**config.mk**
```make
export PLATFORM = asap7
export DESIGN_NAME = hazard_ctrl
export DESIGN_NICKNAME = d
export VERILOG_FILES = /design/src/rtl/hazard_ctrl.sv
export SDC_FILE = /design/constraint.sdc
export NUM_CORES = 1
export LEC_CHECK = 0
export ABC_AREA = 0
export BUFFER_PORTS_ARGS = -buffer_cell BUFx4_ASAP7_75t_R
export CAP_MARGIN = 10
export CORE_MARGIN = 2
export CORE_UTILIZATION = 25
export CORNER = BC
export CTS_CLUSTER_DIAMETER = 15
export CTS_CLUSTER_SIZE = 20
export DETAILED_ROUTE_END_ITERATION = 12
export HOLD_SLACK_MARGIN = 10.0
export SYNTH_ARGS = -nofsm -noshare
export SYNTH_HDL_FRONTEND = slang
export SYNTH_SLANG_ARGS = --single-unit
```
**constraint.sdc**
```tcl
# times in ps, capacitances in fF
create_clock -name clk -period 401 [get_ports clk]
set_input_delay 40.1 -clock clk [delete_from_list [all_inputs] [get_ports clk]]
set_output_delay 40.1 -clock clk [all_outputs]
set_load 5 [all_outputs]
```
**src/rtl/hazard_ctrl.sv**
```systemverilog
// Pipeline hazard control: load-use and branch interlocks, iterative-divide
// sequencer, and a saturating stall-cycle performance counter.
module hazard_ctrl (
    input  logic        clk,
    input  logic        rst,
    input  logic [4:0]  rsD,
    input  logic [4:0]  rtD,
    input  logic [4:0]  writeRegAddrE,
    input  logic [4:0]  writeRegAddrM,
    input  logic        Regfile_weE,
    input  logic        Regfile_weM,
    input  logic        memtoRegE,
    input  logic        memtoRegM,
    input  logic        branchD,
    input  logic        divStartE,
    output logic        stallF,
    output logic        stallD,
    output logic        stallE,
    output logic        flushE,
    output logic        flushM,
    output logic        div_busy,
    output logic        hilo_we,
    output logic [15:0] stall_cycles
);

    localparam logic [1:0] IDLE = 2'd0;
    localparam logic [1:0] BUSY = 2'd1;
    localparam logic [1:0] DONE = 2'd2;

    logic [1:0]  state_q, state_d;
    logic [4:0]  div_cnt_q, div_cnt_d;
    logic [15:0] stall_cnt_q, stall_cnt_d;

    logic match_e, match_m;
    logic lwstall, branchstall, divstall, any_stall;

    // Register 0 is hardwired, so a zero destination never conflicts.
    assign match_e = (writeRegAddrE != 5'd0) &&
                     ((writeRegAddrE == rsD) || (writeRegAddrE == rtD));
    assign match_m = (writeRegAddrM != 5'd0) &&
                     ((writeRegAddrM == rsD) || (writeRegAddrM == rtD));

    assign lwstall     = memtoRegE && Regfile_weE && match_e;
    assign branchstall = branchD &&
                         ((Regfile_weE && match_e) ||
                          (memtoRegM && Regfile_weM && match_m));

    assign divstall  = ((state_q == IDLE) && divStartE) || (state_q == BUSY);
    assign any_stall = lwstall || branchstall || divstall;

    assign stallF   = any_stall;
    assign stallD   = any_stall;
    assign stallE   = divstall;
    // EX is held during a divide, so it must not also be bubbled.
    assign flushE   = (lwstall || branchstall) && !divstall;
    assign flushM   = divstall;
    assign div_busy = (state_q == BUSY);
    assign hilo_we  = (state_q == DONE);

    assign stall_cycles = stall_cnt_q;

    always_comb begin
        state_d   = state_q;
        div_cnt_d = div_cnt_q;
        case (state_q)
            IDLE: begin
                if (divStartE) begin
                    state_d   = BUSY;
                    div_cnt_d = 5'd31;
                end
            end
            BUSY: begin
                if (div_cnt_q == 5'd0) begin
                    state_d = DONE;
                end else begin
                    div_cnt_d = div_cnt_q - 5'd1;
                end
            end
            DONE: begin
                state_d = IDLE;
            end
            default: begin
                state_d   = IDLE;
                div_cnt_d = 5'd0;
            end
        endcase
    end

    always_comb begin
        stall_cnt_d = stall_cnt_q;
        if (any_stall && (stall_cnt_q != 16'hFFFF)) begin
            stall_cnt_d = stall_cnt_q + 16'd1;
        end
    end

    always_ff @(posedge clk) begin
        if (rst) begin
            state_q     <= IDLE;
            div_cnt_q   <= 5'd0;
            stall_cnt_q <= 16'd0;
        end else begin
            state_q     <= state_d;
            div_cnt_q   <= div_cnt_d;
            stall_cnt_q <= stall_cnt_d;
        end
    end

endmodule

```
==> qor.txt <==
Max VDD drop: 0.00137 V
Pwr Total: 211 µW
CP max stage delay: 57 ps
Worst Skew: 3.25 ps
Synth Area per Inst: 0.119 µm²
Detailed placer's ending HPWL: 457 µm
Post CTS Setup Buffer Count: 0
Die W: 13.5 µm
Congestion Overflow GR: 0
Hold Vio Cnt, Final: 0
Die area: 182 µm²
Distinct cells, synth: 23
Register area share after synthesis: 29.7%
Slew @ Worst Pin: 98.7 ps
Fin util: 34.0%
Cell family with most CP delay: buffers and inverters
Yosys warns: 1
Fmax: 3450 MHz
Max_slew headroom: 69.2%
Area leader, netlist: DFFHQNx1
NumNets Final: 264
Crit path max fanout: 14
CTS sink cnt: 23
Routed wire length: 531 µm
TritonCTS clock tree: built
Global Route Usage Sum: 3.53%
Detailed Routing Iterations Pass 1: 4
Clock Path Buffers: 2
Critical Path Most Common Cell: INVx1
Worst-path cell chain: INVx1 > OAI21x1 > AND3x1 > INVx1 > BUFx4
Pleak: 19.8 nW
Die Y: 13.5 µm
M3 WL: 236 µm
Synth top area cells: DFFHQNx1 30%, XNOR2x2 14%, AO21x1 7.0%
Routability cong.: 0.525
Share of layout cells above drive strength 1: 42.6%
Synthesized cell area: 22.6 µm²
Avg Vias per Cell: 5.97
Largest net degree at the start of global routing: 21
Worst hold slack: 15.3 ps
Ant. Diodes: 0
Most common cell after layout, fill and taps aside: BUFx4
Placed instance count: 299
Routed len/inst: 1.75 µm
Worst endpoint data arrival time: 249 ps
First-pass GRT wire length: 836 µm
CP required: 361 ps
Std cell rows: 34
Cts repair resizes: 0
Io pins: 51
Status: complete, no violations
Crit path time final: 290 ps
Critical path type: reg -> out
Inserted Clock Buffers: 3
Number of port buffers: 50
Synthesized instance count: 189
Wl on M2: 206 µm
Initial Util: 26.1%
Drt drc: 0
Post-CTS Hold Fix Bufs: 0
Setup violators final: 0
Worst path bufs/invs: 3
CP Capture Type: primary output
Most frequent cells in the layout: 50 x BUFx4, 27 x INVx1, 23 x DFFHQNx1, 20 x XNOR2x2, 18 x AO21x1
Htree depth: 1
Reg clk slew, reported paths: 28 ps
Worst reg-to-reg setup slack: 147 ps
Routed M4 length: 70 µm
Vias in the first global route: 1717
Yosys top cell area share: 29.7%
Final Max Tran Viols: 0
MaxCap Viol Count: 0
Antenna-violating nets left: 0
RSZ-0062 raised after global routing: false
Clk root buf: BUFx2
Final period util: 72.2%
Core area: 86.3 µm²
Pwr Density: 7220 nW/µm²
Via Count: 1810
Area Growth Syn to Fin: 29.9%
Post-Syn Nets: 217
Iteration-0 DRC Markers: 45
Worst Setup Start Kind: register
Flip-flop and latch count after synthesis: 23
Crit-path slowest cell: DFFHQNx1
Clk Latency, worst-skew pair: 36 ps
Final TNS setup: 0 ps
Non-filler cells, final: 303
Worst min path class: in -> reg
==> cell usage after synthesis <==
master / count
AO21x1: 18
AND2x2: 8
AND3x1: 14
AND4x1: 7
NOR2x1: 6
OA21x2: 3
OR5x1: 4
DFFHQNx1: 23
NAND2x1: 10
OA211x2: 8
AO32x1: 1
AND5x1: 4
AO22x1: 2
OR4x1: 1
OAI21x1: 6
XNOR2x2: 20
OR3x1: 6
INVx1: 27
BUFx2: 8
OR2x2: 5
AOI21x1: 6
AND3x2: 1
BUFx6f: 1
==> logic make-up after synthesis <==
family	after synthesis	share of synthesized area [%]
AOI/OAI and AO/OA	44	20.4
xor gates and xnor gates	20	14.2
buffers and inverters	36	8.47
DFF	23	29.7
and+or+nand+nor	66	27.2
==> path summary, 6_finish.rpt <==
check	from	end	cells past startpoint
max	state_q[0]	stallD	5
min	rst	div_cnt_q[4]	2
max reg2reg	stall_cycles[3]	stall_cycles[11]	6
min reg2reg	div_cnt_q[4]	state_q[1]	1
==> sequential cells by signal (all words and copies together), names as in the netlist <==
signal and cells:
stall_cycles 16, div_cnt_q 5, state_q 2
==> metrics by stage <==
| step | area [µm²] | setup WS [ps] |
|---|---|---|
| floorplan | 22.6 | 149 |
| global placement | 29.0 | 122 |
| detailed placement | 29.0 | 118 |
| CTS | 29.3 | 111 |
| global route | 29.3 | 98.8 |
| finish | 29.3 | 111 |
==> per-layer routing <==
metal	GRT usage, %	vias to the layer above	part of all wire (%)
M5	1.23	0	3.2
M1	-	739	-
M6	0	0	0
M4	2.32	20	13
M3	6.44	105	44
M7	0	-	0
M2	7.39	946	39
==> cell type report <==
type	instances	area, µm²
clock buffer	4	0.292
fill	434	57.0
inverter	27	1.18
multi-input combinational	130	13.9
sequential	23	6.71
tap	68	1.98
timing repair buffer	51	5.19
==> power breakdown <==
part           switching [mW]  internal [mW]  total (mW)
Clock                  0.0271         0.0134      0.0405
Sequential            0.00558         0.0928      0.0983
Combinational          0.0335         0.0391      0.0726
Total                  0.0662          0.145       0.211
Note: power is estimated with default switching activity, not from simulation.
